==> src/rtl/seg7_pkg.sv <==
// seg7_pkg: shared constants for the seven-segment IO controller.
// IO register select codes, the active-low hex segment table and
// reset values for the mask registers.
package seg7_pkg;

    typedef enum logic [1:0] {
        SEL_VAL_LO  = 2'd0,
        SEL_VAL_HI  = 2'd1,
        SEL_DP_MASK = 2'd2,
        SEL_EN_MASK = 2'd3
    } io_sel_e;

    // Active-low {dp,g,f,e,d,c,b,a} patterns for hex digits 0..F, dp off.
    localparam logic [7:0] SEG_CODES [16] = '{
        8'hC0, 8'hF9, 8'hA4, 8'hB0, 8'h99, 8'h92, 8'h82, 8'hF8,
        8'h80, 8'h90, 8'h88, 8'h83, 8'hC6, 8'hA1, 8'h86, 8'h8E
    };

    localparam logic [7:0] EN_MASK_RST = 8'hFF;
    localparam logic [7:0] DP_MASK_RST = 8'h00;

endpackage

==> src/rtl/seg7_io_ctrl_if.sv <==
// seg7_io_ctrl_if: CPU IO register port of the seven-segment controller.
// master = CPU side, slave = controller side.
interface seg7_io_ctrl_if;

    logic        io_we;
    logic [1:0]  io_sel;
    logic [23:0] io_wdata;
    logic [23:0] io_rdata;

    modport master (output io_we, output io_sel, output io_wdata, input io_rdata);
    modport slave  (input io_we, input io_sel, input io_wdata, output io_rdata);

endinterface

==> src/rtl/seg7_decode.sv <==
// seg7_decode: nibble + decimal point to active-low segment pattern.
module seg7_decode
    import seg7_pkg::*;
(
    input  logic [3:0] nibble,
    input  logic       dp,
    output logic [7:0] seg_n
);

    // Table lookup, then pull the dp segment low when requested.
    always_comb begin
        seg_n = SEG_CODES[nibble];
        if (dp) seg_n[7] = 1'b0;
    end

endmodule

==> src/rtl/seg7_io_ctrl.sv <==
// seg7_io_ctrl: memory-mapped 8-digit multiplexed seven-segment driver.
// Optional feature macro: LEADING_ZERO_BLANK_EN (blank leading zero digits).
module seg7_io_ctrl
    import seg7_pkg::*;
#(
    parameter int unsigned SCAN_DIV   = 50000,
    parameter int unsigned NUM_DIGITS = 8
) (
    input  logic                 clock,
    input  logic                 reset,
    seg7_io_ctrl_if.slave        io,
    output logic [7:0]           seg_n,
    output logic [7:0]           an_n
);

    localparam int unsigned CNT_W = (SCAN_DIV > 1) ? $clog2(SCAN_DIV) : 1;
    localparam int unsigned IDX_W = $clog2(NUM_DIGITS);

    logic [CNT_W-1:0] cnt;
    logic [IDX_W-1:0] idx;
    logic [IDX_W-1:0] idx_nx;
    logic             wrap;
    logic [31:0]      value;
    logic [7:0]       dp_mask;
    logic [7:0]       en_mask;
    logic [3:0]       nibble;
    logic [7:0]       dec_seg;
    logic             digit_on;
    logic [7:0]       seg_d;
    logic [7:0]       an_d;

    // Output is built from the post-wrap digit index so a wrap shows on the
    // very next output, while register writes show one edge later.
    always_comb begin
        wrap   = (cnt == CNT_W'(SCAN_DIV - 1));
        idx_nx = wrap ? idx + IDX_W'(1) : idx;
        nibble = value[{idx_nx, 2'b00} +: 4];
    end

    seg7_decode u_decode (
        .nibble (nibble),
        .dp     (dp_mask[idx_nx]),
        .seg_n  (dec_seg)
    );

`ifdef LEADING_ZERO_BLANK_EN
    logic [IDX_W-1:0] msn;

    // Locate the most-significant non-zero nibble; digit 0 when value is 0.
    always_comb begin
        msn = '0;
        for (int unsigned i = 0; i < NUM_DIGITS; i++) begin
            if (value[4*i +: 4] != 4'h0) msn = IDX_W'(i);
        end
        digit_on = en_mask[idx_nx] && !((idx_nx > msn) && !dp_mask[idx_nx]);
    end
`else
    // Every enabled digit is shown, leading zeros included.
    always_comb begin
        digit_on = en_mask[idx_nx];
    end
`endif

    // Next segment/anode pattern for the selected digit.
    always_comb begin
        seg_d = digit_on ? dec_seg : 8'hFF;
        an_d  = '1;
        an_d[idx_nx] = ~digit_on;
    end

    // Combinational register readback, zero-extended.
    always_comb begin
        io.io_rdata = '0;
        case (io.io_sel)
            SEL_VAL_LO:  io.io_rdata = value[23:0];
            SEL_VAL_HI:  io.io_rdata[7:0] = value[31:24];
            SEL_DP_MASK: io.io_rdata[7:0] = dp_mask;
            SEL_EN_MASK: io.io_rdata[7:0] = en_mask;
            default:     io.io_rdata = '0;
        endcase
    end

    // Register writes, scan prescaler/index and registered display outputs.
    always_ff @(posedge clock) begin
        if (reset) begin
            value   <= '0;
            dp_mask <= DP_MASK_RST;
            en_mask <= EN_MASK_RST;
            cnt     <= '0;
            idx     <= '0;
            seg_n   <= '1;
            an_n    <= '1;
        end else begin
            if (io.io_we) begin
                case (io.io_sel)
                    SEL_VAL_LO:  value[23:0]  <= io.io_wdata;
                    SEL_VAL_HI:  value[31:24] <= io.io_wdata[7:0];
                    SEL_DP_MASK: dp_mask      <= io.io_wdata[7:0];
                    SEL_EN_MASK: en_mask      <= io.io_wdata[7:0];
                    default:     ;
                endcase
            end
            cnt   <= wrap ? '0 : cnt + CNT_W'(1);
            idx   <= idx_nx;
            seg_n <= seg_d;
            an_n  <= an_d;
        end
    end

endmodule

==> src/flat_wrapper.sv <==
// flat-port wrapper written by rule: the top's interface ports become plain ports
module seg7_io_ctrl_flat import seg7_pkg::*;
#(
    parameter int unsigned SCAN_DIV   = 50000,
    parameter int unsigned NUM_DIGITS = 8
)
  (clock, reset, seg_n, an_n, io_io_we, io_io_sel, io_io_wdata, io_io_rdata);
  seg7_io_ctrl_if io_i ();
  input  logic clock;
  input  logic reset;
  output logic [7:0] seg_n;
  output logic [7:0] an_n;
  input wire logic [$bits(io_i.io_we)-1:0] io_io_we;
  input wire logic [$bits(io_i.io_sel)-1:0] io_io_sel;
  input wire logic [$bits(io_i.io_wdata)-1:0] io_io_wdata;
  output wire logic [$bits(io_i.io_rdata)-1:0] io_io_rdata;
  assign io_i.io_we = io_io_we;
  assign io_i.io_sel = io_io_sel;
  assign io_i.io_wdata = io_io_wdata;
  assign io_io_rdata = io_i.io_rdata;
  seg7_io_ctrl #(.SCAN_DIV(SCAN_DIV), .NUM_DIGITS(NUM_DIGITS)) u_core (.clock(clock), .reset(reset), .io(io_i), .seg_n(seg_n), .an_n(an_n));
endmodule
==> config.mk <==
export PLATFORM = ihp-sg13g2
export DESIGN_NAME = seg7_io_ctrl_flat
export DESIGN_NICKNAME = d
export VERILOG_FILES = /design/src/rtl/seg7_pkg.sv /design/src/rtl/seg7_io_ctrl_if.sv /design/src/rtl/seg7_decode.sv /design/src/rtl/seg7_io_ctrl.sv /design/src/flat_wrapper.sv
export SDC_FILE = /design/constraint.sdc
export NUM_CORES = 1
export LEC_CHECK = 0
export BUFFER_PORTS_ARGS = -buffer_cell sg13g2_buf_1
export CELL_PAD_IN_SITES_DETAIL_PLACEMENT = 1
export CELL_PAD_IN_SITES_GLOBAL_PLACEMENT = 1
export CORE_MARGIN = 24
export CORE_UTILIZATION = 46
export CTS_CLUSTER_DIAMETER = 50
export DETAILED_ROUTE_END_ITERATION = 16
export PLACE_DENSITY_LB_ADDON = 0.1
export SLEW_MARGIN = 20
export SYNTH_ARGS = -nofsm -noshare
export SYNTH_HDL_FRONTEND = slang
export SYNTH_SLANG_ARGS = --single-unit
==> constraint.sdc <==
create_clock -name clock -period 2.5 [get_ports clock]
set_input_delay 0.25 -clock clock [delete_from_list [all_inputs] [get_ports clock]]
set_output_delay 0.25 -clock clock [all_outputs]
set_load 0.01 [all_outputs]
==> results of run 1 <==
==> worst max-delay path: stages (launching register included) <==
cell and delay, ns:
dfrbpq_1 0.24, and4_1 0.26, nand4_1 0.33, o21ai_1 0.27
buf_1 0.16, a21oi_1 0.08, a221oi_1 0.19, buf_1 0.20
nand2b_1 0.12, nand3b_1 0.10, nand4_1 0.12
==> path summary, 6_finish.rpt <==
path	to	slack [ns]	depth (start not counted)
worst max-delay path	u_core.seg_n[0]	0.28	10
worst min-delay path	u_core.value[11]	0.08	3
worst max register to register	u_core.seg_n[0]	0.28	10
worst min register to register	u_core.value[13]	0.32	2
==> per-layer routing <==
metal / part of all wire [%] / GRT usage [%] / up-vias
Metal3: 43 / 12.61 / 104
Metal1: - / - / 2105
Metal4: 4.5 / 0.1600 / 0
Metal2: 52 / 20.37 / 1872
Metal5: 0 / 0 / -
==> state kept, by name, summed over array words and instances (netlist names) <==
| register | cells |
|---|---|
| u_core.value | 32 |
| u_core.cnt | 16 |
| u_core.an_n | 8 |
| u_core.dp_mask | 8 |
| u_core.en_mask | 8 |
| u_core.seg_n | 8 |
| u_core.idx | 3 |
==> logic make-up (layout without fill, tap and decap cells) <==
| family | after synthesis | in the layout |
|---|---|---|
| simple gates | 241 | 241 |
| compound gates | 98 | 98 |
| flops | 83 | 83 |
| buf+inv | 60 | 152 |
| mux | 23 | 23 |
| xor+xnor | 15 | 15 |
| other cells | 1 | 83 |
==> power breakdown <==
part           internal, uW  total [uW]  switching [uW]
sequential             1800        1820            20.4
combinational          60.0         155            94.8
clock                   498         863             365
total                  2360        2840             480
==> final cells by class <==
type                    count  area [um^2]
repair buffers            103        749.3
clock buffers              17        391.9
fillers                  1260         8029
flip-flops and latches     83         4066
clock inverters            13        70.76
tie cells                  83        602.4
multi-input cells         377         3892
inverters                  19        107.1
==> placed cells by master, fill, tap and decap left out, types with 11 or more instances in the layout <==
master    instances
nand2_1         109
buf_1           102
dfrbpq_1         83
tiehi            83
a21oi_1          66
nor2_1           32
inv_1            30
and2_1           25
buf_8            16
o21ai_1          14
nand3_1          13
nand4_1          12
mux2_1           12
mux4_1           11
or2_1            11
==> through the flow <==
step | worst slack (ns) | cells
after CTS | 0.3059 | 695
after global placement | 0.4708 | 665
after floorplan | 0.7493 | 603
after global routing | 0.09529 | 695
after detailed placement | 0.3155 | 665
final | 0.2846 | 695
==> impl_summary.log, run 1 <==
INFO  metric dpl-instance-area = 9417 um^2
INFO  metric hold_class = input pin to flop
INFO  metric simple_gate_fraction_of_synth_area = between 20% and 30%
INFO  metric cp-start-kind = flop
INFO  metric route.layer.metal2.wl = 10,090 um
INFO  metric metal4_length = 866 um
INFO  metric crit_arrival = 2.41 ns
INFO  metric violations = fanout limit
INFO  metric cts-root-to-sink-buffers = 2
INFO  metric synth_seq_area_share = 48.09%
INFO  metric cts_sinks = 83
INFO  metric cts_resized = 0
INFO  metric wire_length_of_the_first_global_routing_pass = 31,080 um
INFO  metric synth_compound_gate_area_share = 11.20%
INFO  metric finalWirelength = 19,330 um
INFO  metric layout-drive-gt1-share = 4.173%
INFO  metric area_growth_syn_to_layout = 16.85%
INFO  metric syn-cell-area = 8455 um^2
INFO  metric ys.flop_type = dfrbpq_1
INFO  metric clkSlewWorstSetupHoldPaths = around 0.04 ns
INFO  metric timing.clock.skew = ~0.0039 ns
INFO  metric leakagePower = 0.4703 uW
INFO  metric cts.hold.buffers_added = 0
INFO  metric htree_levels = 4
INFO  metric tap-cell-count = 0
INFO  metric maximum_net_fanout_on_the_critical_path = 7
INFO  metric chipHeight = 183.6 um
INFO  metric synth_most_common_cell = nand2_1
INFO  metric worst_slew_pin_slew = 0.4842 ns
INFO  metric insertedDiodeCount = 0
INFO  metric fmaxAchievable = 451.4 MHz
INFO  metric place.gp.congestion = 0.5042
INFO  metric drt_first_pass_iters = 4
INFO  metric final.hold.worst_slack = between 0.07 and 0.08 ns
INFO  metric cts_buffers = 17
INFO  metric finalPower = 2839 uW
INFO  metric worst_ep_required_time = 2.69 ns
INFO  metric final_layout_setup_total_negative_slack = 0 ns
INFO  metric postSynthRegisterBits = 83
INFO  metric fp.coreArea = 17,910 um^2
INFO  metric criticalPathCategory = flop to flop
INFO  metric final_nets = slightly above 700
INFO  metric slew_violations = 0
INFO  metric largest_area_contributor_in_the_netlist = dfrbpq_1
INFO  metric drc = 0
INFO  metric skew_pair_late_insertion_delay = 0.33 ns
INFO  metric globalRouteOverflowTotal = 0
INFO  metric final_design_area_no_fill = 9879 um^2
INFO  metric finalCritPeriodShare = between 80% and 90%
INFO  metric ys_warn_count = 1
INFO  metric synth-xor-area-share = about 2.6%
INFO  metric route.detailed.vias_per_inst = roughly 5.9
INFO  metric synth_largest_type_area_fraction = 48.09%
INFO  metric floorplan.initialDensity = 47.21%
INFO  metric number_of_max_fanout_violations_in_the_final_report = 1
INFO  metric vias = 4,081
INFO  metric origin_of_the_worst_min_delay_path = io_io_wdata[11]
INFO  metric reg2reg_from = u_core.cnt[0]
INFO  metric gr-usage-all-layers = 8.067%
INFO  metric postSynthCellCount = approximately 520
INFO  metric slew_headroom = a little over 80%
INFO  metric detail_route.iter0.violations = 197
INFO  metric grt_max_degree = 17
INFO  metric maximum_vdd_ir_drop = 7.336 mV
INFO  metric cts_setup_buffers = 0
INFO  metric grt_antenna_before_repair = 0
INFO  metric antenna_violating_nets_remaining = 0
INFO  metric post_synth_mux_area_share = under 10%
INFO  metric power_density = 287.3 nW/um^2
INFO  metric synthTopCellsByArea = dfrbpq_1, nand2_1, a21oi_1
INFO  metric via_count_of_the_first_global_routing_pass = about 4,400
INFO  metric critPathCaptureType = flop
INFO  metric routed_wire_length_per_instance = around 28 um
INFO  metric std_cell_rows = 35
INFO  metric setup_violations = 0
INFO  metric place_hpwl = about 16,000 um
INFO  metric finalCoreUtilization = between 50% and 60%
INFO  metric die_area = 33,700 um^2
INFO  metric timing_hold_violations_final = 0
INFO  metric chipWidth = 183.6 um
INFO  metric portBuffers = just under 70
INFO  metric metal3_wirelength = ~8400 um
INFO  metric synth_area_per_cell = 16.23 um^2
INFO  metric result_of_the_run = complete, but fails checks
INFO  metric max_cap_viols = 0
INFO  metric cts_root_buffer = buf_4
INFO  metric grt_setup_unrepaired = no
INFO  metric netlist_top_cells_count = nand2_1, dfrbpq_1, a21oi_1, nor2_1, buf_1
INFO  metric combinational_family_with_the_most_area_after_synthesis = simple AND/OR/NAND/NOR gates
INFO  metric timing.critical_path.from = u_core.cnt[0]
INFO  metric period_needed = 2.215 ns
INFO  metric boundaryPins = 69
INFO  metric synthDistinctLibCells = 35
INFO  metric clock_tree_from_tritoncts = built
Power figures use the tool's default switching activity.
==> inputs of run 2 (changes only) <==
--- a/config.mk
+++ b/config.mk
@@ -9,7 +9,8 @@
 export CELL_PAD_IN_SITES_DETAIL_PLACEMENT = 1
 export CELL_PAD_IN_SITES_GLOBAL_PLACEMENT = 1
 export CORE_MARGIN = 24
-export CORE_UTILIZATION = 46
+export CORE_UTILIZATION = 47
+export CTS_BUF_LIST = sg13g2_buf_2
 export CTS_CLUSTER_DIAMETER = 50
 export DETAILED_ROUTE_END_ITERATION = 16
 export PLACE_DENSITY_LB_ADDON = 0.1
==> run 2 against run 1 <==
  * The flow still finishes with violations (fanout limit)
  * Setup slack got worse by 0.025 ns
  * Global-route usage decreased by 0.20 points
  * Critical path depth decreased by 1
  * Count of clock-buffer cells in the layout unchanged
  * Critical endpoint is now u_core.seg_n[3]
  * Highest routed layer unchanged
==> impl_summary.log, run 2 (synthesized netlist as in run 1, its figures left out) <==
INFO  metric cts-root-to-sink-buffers = 2
INFO  metric mostFrequentLayoutCells = nand2_1, buf_1, dfrbpq_1, tiehi, a21oi_1
INFO  metric fp.coreArea = 17,210 um^2
INFO  metric largestRegisters = u_core.value x32, u_core.cnt x16
INFO  metric final.hold.worst_slack = 0.06853 ns
INFO  metric metal4_length = 810 um
INFO  metric htree_levels = 4
INFO  metric cts_buffers = 17
INFO  metric boundaryPins = 69
INFO  metric grt_antenna_before_repair = 0
INFO  metric cts_resized = 0
INFO  metric tap-cell-count = 0
INFO  metric skew_pair_late_insertion_delay = 0.34 ns
INFO  metric chipWidth = 182.1 um
INFO  metric finalCritPeriodShare = 89.64%
INFO  metric worst_r2r_path_depth = 9
INFO  metric finalPower = 2409 uW
INFO  metric gr-usage-all-layers = 7.868%
INFO  metric setup_violations = 0
INFO  metric cts_setup_buffers = 0
INFO  metric route.detailed.vias_per_inst = 5.716
INFO  metric place_hpwl = 15,550 um
INFO  metric slew_violations = 0
INFO  metric reg2reg_from = u_core.cnt[0]
INFO  metric routed_wire_length_per_instance = 27.45 um
INFO  metric via_count_of_the_first_global_routing_pass = about 4,300
INFO  metric worst_ep_required_time = roughly 2.7 ns
INFO  metric timing_hold_violations_final = 0
INFO  metric metal3_wirelength = about 7700 um
INFO  metric maximum_vdd_ir_drop = 4.984 mV
INFO  metric number_of_max_fanout_violations_in_the_final_report = 1
INFO  metric std_cell_rows = 34
INFO  metric place.gp.congestion = 0.5050
INFO  metric number_of_flip_flops_under_the_largest_register_name = 32
INFO  metric portBuffers = 68
INFO  metric die_area = approximately 33,000 um^2
INFO  metric globalRouteOverflowTotal = 0
INFO  metric chipHeight = 182.1 um
INFO  metric final_nets = 709
INFO  metric drt_first_pass_iters = 4
INFO  metric timing.rr.end = u_core.seg_n[3]
INFO  metric critPathCaptureType = flop
INFO  metric crit_arrival = around 2.5 ns
INFO  metric largest-register = u_core.value
INFO  metric area_growth_syn_to_layout = 13.67%
INFO  metric hold_class = input pin to flop
INFO  metric floorplan.initialDensity = around half
INFO  metric cts_sinks = 83
INFO  metric wire_length_of_the_first_global_routing_pass = about 30,000 um
INFO  metric maximum_net_fanout_on_the_critical_path = 7
INFO  metric leakagePower = 0.4330 uW
INFO  metric antenna_violating_nets_remaining = 0
INFO  metric detail_route.iter0.violations = ~240
INFO  metric finalWirelength = 18,970 um
INFO  metric worst_slew_pin_slew = 0.4463 ns
INFO  metric vias = approximately 4,000
INFO  metric grt_max_degree = 17
INFO  metric violations = fanout limit
INFO  metric insertedDiodeCount = 0
INFO  metric fmaxAchievable = 446.3 MHz
INFO  metric cts.hold.buffers_added = 0
INFO  metric period_needed = 2.241 ns
INFO  metric final_layout_setup_total_negative_slack = 0 ns
INFO  metric clock_tree_from_tritoncts = built
INFO  metric criticalPathCategory = flop to flop
INFO  metric timing.critical_path.to = u_core.seg_n[3]
INFO  metric layout.cells.most_common = nand2_1
INFO  metric timing.clock.skew = 0.01169 ns
INFO  metric r2r_setup_slack = 0.26 ns
INFO  metric power_density = approximately 250 nW/um^2
INFO  metric layout-drive-gt1-share = 4.052%
INFO  metric cts_root_buffer = buf_2
INFO  metric cp-start-kind = flop
INFO  metric timing.critical_path.from = u_core.cnt[0]
INFO  metric slew_headroom = 82.20%
INFO  metric drc = 0
INFO  metric clkSlewWorstSetupHoldPaths = 0.07 ns
INFO  metric route.layer.metal2.wl = 10,500 um
INFO  metric grt_setup_unrepaired = no
INFO  metric max_cap_viols = 0
INFO  metric result_of_the_run = complete, but fails checks
run 2: report_power, final:
part	internal (uW)	switching [uW]
Clock	148	303
Sequential	1780	19.1
Combinational	59.8	94.7
run 2: critical path: stages, from the launching register on:
cell and delay (ns):
dfrbpq_1 0.24, and4_1 0.25, nand4_1 0.35, o21ai_1 0.35, a22oi_1 0.16, nor4_2 0.22
buf_1 0.18, and2_1 0.16, a221oi_1 0.10, o21ai_1 0.12
run 2: final cells by class:
| cell class | count | area [um^2] |
|---|---|---|
| multi-input combinational | 377 | 3892 |
| clock buffer | 17 | 154.2 |
| sequential | 83 | 4066 |
| tie | 83 | 602.4 |
| timing repair buffer | 99 | 718.5 |
| fill | 1234 | 7601 |
| inverter | 19 | 107.1 |
| clock inverter | 13 | 70.76 |
run 2: per-layer routing:
layer	global-route usage, %	part of all wire [%]	vias to the layer above
Metal1	-	-	2097
Metal4	0.1876	4.3	0
Metal5	0	0	-
Metal3	11.47	40	86
Metal2	20.90	55	1767
run 2: worst min-delay path by stage:
stage,to,from,depth (start not counted)
3_5_place_dp,u_core.an_n[6],u_core.en_mask[6],1
2_1_floorplan,u_core.an_n[1],u_core.en_mask[1],1
3_3_place_gp,u_core.cnt[0],u_core.cnt[0],1
6_report,u_core.value[11],io_io_wdata[11],3
5_1_grt,u_core.value[11],io_io_wdata[11],3
4_1_cts,u_core.value[23],io_io_wdata[23],3
run 2: metrics by stage:
| stage | instance area, um^2 | cells | setup slack (ns) | util (%) |
|---|---|---|---|---|
| finish | 9611 | 691 | 0.2591 | 55.84 |
| global route | 9611 | 691 | 0.02335 | 55.84 |
| CTS | 9611 | 691 | 0.2918 | 55.84 |
| detailed placement | 9386 | 661 | 0.3054 | 54.53 |
| global placement | 9386 | 661 | 0.4276 | 54.53 |
| floorplan | 9050 | 603 | 0.7493 | - |
==> inputs of run 3 (changes only) <==
--- a/config.mk
+++ b/config.mk
@@ -6,6 +6,7 @@
 export NUM_CORES = 1
 export LEC_CHECK = 0
 export BUFFER_PORTS_ARGS = -buffer_cell sg13g2_buf_1
+export CAP_MARGIN = 40
 export CELL_PAD_IN_SITES_DETAIL_PLACEMENT = 1
 export CELL_PAD_IN_SITES_GLOBAL_PLACEMENT = 1
 export CORE_MARGIN = 24
==> constraint.sdc (replaced) <==
create_clock -name clock -period 2.5 [get_ports clock]
set_input_delay 0.25 -clock clock [delete_from_list [all_inputs] [get_ports clock]]
set_output_delay 0.25 -clock clock [all_outputs]
set_load 0.005 [all_outputs]
==> run 3 against run 2 <==
  * The flow still finishes with violations (fanout limit)
  * Critical path depth stayed put
  * First-iteration DRC count shrank 1.3%
  * Sequential cell count did not move
  * Maximum frequency increased by 0.23%
  * Highest routed layer is now Metal5
  * Cell area up 0.26%
  * Hold slack worse by 0.0060 ns
  * Clock power rose by 5.1%
==> impl_summary.log, run 3 (synthesized netlist as in run 1, its figures left out) <==
INFO  metric critical_path.most_common_cell = o21ai_1
INFO  metric share_comb_of_total_power = 6.3%
INFO  metric cts_resized = 0
INFO  metric max_cap_viols = 0
INFO  metric crit_arrival = 2.46 ns
INFO  metric grt_antenna_before_repair = 0
INFO  metric layout.cells.most_common = nand2_1
INFO  metric die_area = 33,170 um^2
INFO  metric period_needed = 2.236 ns
INFO  metric grt_setup_unrepaired = no
INFO  metric route.layer.metal2.wl = approximately 11,000 um
INFO  metric power_density = approximately 250 nW/um^2
INFO  metric floorplan.initialDensity = 49.13%
INFO  metric drc = 0
INFO  metric fmaxAchievable = ~450 MHz
INFO  metric cts_root_buffer = buf_2
INFO  metric finalCritPeriodShare = 89.43%
INFO  metric timing.critical_path.cells = and4_1, nand4_1, o21ai_1, a21oi_1, nor4_2, buf_1, and2_1, a221oi_1, o21ai_1
INFO  metric final_layout_setup_total_negative_slack = 0 ns
INFO  metric mostFrequentLayoutCells = nand2_1, buf_1, dfrbpq_1, tiehi, a21oi_1
INFO  metric antenna_violating_nets_remaining = 0
INFO  metric result_of_the_run = complete, but fails checks
INFO  metric timing.clock.skew = roughly 0.024 ns
INFO  metric multi_input_area = roughly 3900 um^2
INFO  metric power_frac_seq = between 70% and 80%
INFO  metric globalRouteOverflowTotal = 0
INFO  metric largest-register = u_core.value
INFO  metric boundaryPins = 69
INFO  metric cts_sinks = 83
INFO  metric chipHeight = 182.1 um
INFO  metric final.hold.worst_slack = 0.06257 ns
INFO  metric clock_tree_from_tritoncts = built
INFO  metric skew_pair_late_insertion_delay = 0.36 ns
INFO  metric grt_max_degree = 17
INFO  metric final_nets = roughly 710
INFO  metric cts_buffers = 17
INFO  metric switchingPower = roughly 440 uW
INFO  metric metal3_wirelength = 7735 um
INFO  metric area_growth_syn_to_layout = 13.97%
INFO  metric tap-cell-count = 0
INFO  metric largestRegisters = u_core.value x32, u_core.cnt x16
INFO  metric pwr-share-clk = 19.5%
INFO  metric timing_hold_violations_final = 0
INFO  metric number_of_flip_flops_under_the_largest_register_name = 32
INFO  metric cp-start-kind = flop
INFO  metric hold_class = input pin to flop
INFO  metric worst_slew_pin_slew = 0.4857 ns
INFO  metric worst_setup_timing_slack_at_the_placement_stage = 0.3625 ns
INFO  metric critPathCaptureType = flop
INFO  metric chipWidth = 182.1 um
INFO  metric criticalPathCategory = flop to flop
INFO  metric final-seq-area = about 4000 um^2
INFO  metric place.gp.congestion = between 0.5 and 0.6
INFO  metric htree_levels = 4
INFO  metric routed_wire_length_per_instance = roughly 28 um
INFO  metric slew_headroom = 80.63%
INFO  metric gr-usage-all-layers = under 10%
INFO  metric wire_length_of_the_first_global_routing_pass = 30,550 um
INFO  metric clkSlewWorstSetupHoldPaths = 0.07 ns
INFO  metric finalWirelength = 19,480 um
INFO  metric place_hpwl = 15,620 um
INFO  metric setup_violations = 0
INFO  metric cts_setup_buffers = 0
INFO  metric layout-drive-gt1-share = 4.185%
INFO  metric worst_ep_required_time = between 2 and 3 ns
INFO  metric leakagePower = 0.4336 uW
INFO  metric metal4_length = ~540 um
INFO  metric maximum_vdd_ir_drop = 8.173 mV
INFO  metric maximum_net_fanout_on_the_critical_path = 8
INFO  metric finalPower = 2429 uW
INFO  metric final_critical_path_setup_slack = 0.2644 ns
INFO  metric filler_cell_count = 1,223
INFO  metric drt_first_pass_iters = 4
INFO  metric number_of_max_fanout_violations_in_the_final_report = 1
INFO  metric portBuffers = just under 70
INFO  metric detail_route.iter0.violations = 236
INFO  metric vias = 4,084
INFO  metric fp.coreArea = 17,210 um^2
INFO  metric route.detailed.vias_per_inst = approximately 5.9
INFO  metric insertedDiodeCount = 0
INFO  metric worst_path_largest_cell_delay = 0.37 ns
INFO  metric intPower = 1991 uW
INFO  metric slew_violations = 0
INFO  metric std_cell_rows = 34
INFO  metric timing.critical_path.slowest_stage_cell = o21ai_1
INFO  metric netSwitchingFraction = 18.01%
INFO  metric violations = fanout limit
INFO  metric via_count_of_the_first_global_routing_pass = between 4,000 and 5,000
INFO  metric cts-root-to-sink-buffers = 2
-- run 3: cell count changes in the layout (fill, tap and decap cells not counted) --
| cell | previous run | this run |
|---|---|---|
| buf_2 | 17 | 18 |
| dlygate4sd3_1 | 0 | 1 |
-- run 3: power groups by stage --
stage               sequential (uW)  combinational [uW]  clock [uW]
global route                   1800                 173         549
finish                         1800                 153         475
detailed placement             1840                 150           0
floorplan                      1830                96.8           0
CTS                            1800                 151         490
global placement               1840                 146           0
-- run 3: worst paths after layout --
| kind | start | end | slack [ns] | depth (start not counted) |
|---|---|---|---|---|
| setup reg to reg | u_core.cnt[0] | u_core.seg_n[3] | 0.26 | 9 |
| hold / removal | io_io_wdata[10] | u_core.value[10] | 0.06 | 3 |
| setup / recovery | u_core.cnt[0] | u_core.seg_n[3] | 0.26 | 9 |
| hold reg to reg | u_core.cnt[0] | u_core.cnt[0] | 0.32 | 1 |
-- run 3: routing by layer --
layer   global-route usage [%]  part of all wire, %
Metal5                       0                0.082
Metal3                   11.28                   40
Metal2                   22.04                   57
Metal4                  0.2412                  2.8
-- run 3: area by class of cell --
class                   instances  share of cell area [%]
flip-flops and latches         83                   42.20
inverters                      19                   1.111
clock buffers                  17                   1.600
clock inverters                13                  0.7343
repair buffers                101                   7.720
tie cells                      83                   6.251
multi-input cells             377                   40.39
-- run 3: worst max-delay path, delay by kind of cell (launching register included) --
kind,cells,cell delay [ns]
buf+inv,1,0.19
compound gates,4,0.73
flops,1,0.24
simple gates,4,0.96
-- run 3: timing repair --
item / 4_1_cts / 5_1_grt
hold buffers: 0 / 1
endpoints found under the hold margin: 0 / 1
setup endpoints to repair: 0 / 0
-- run 3: metrics by stage --
stage | utilization, % | instances | instance area [um^2]
6_report | 55.99 | 693 | 9636
5_1_grt | 55.99 | 693 | 9636
4_1_cts | 55.89 | 692 | 9620
3_5_place_dp | 54.59 | 662 | 9395
3_3_place_gp | 54.59 | 662 | 9395
2_1_floorplan | - | 603 | 9050
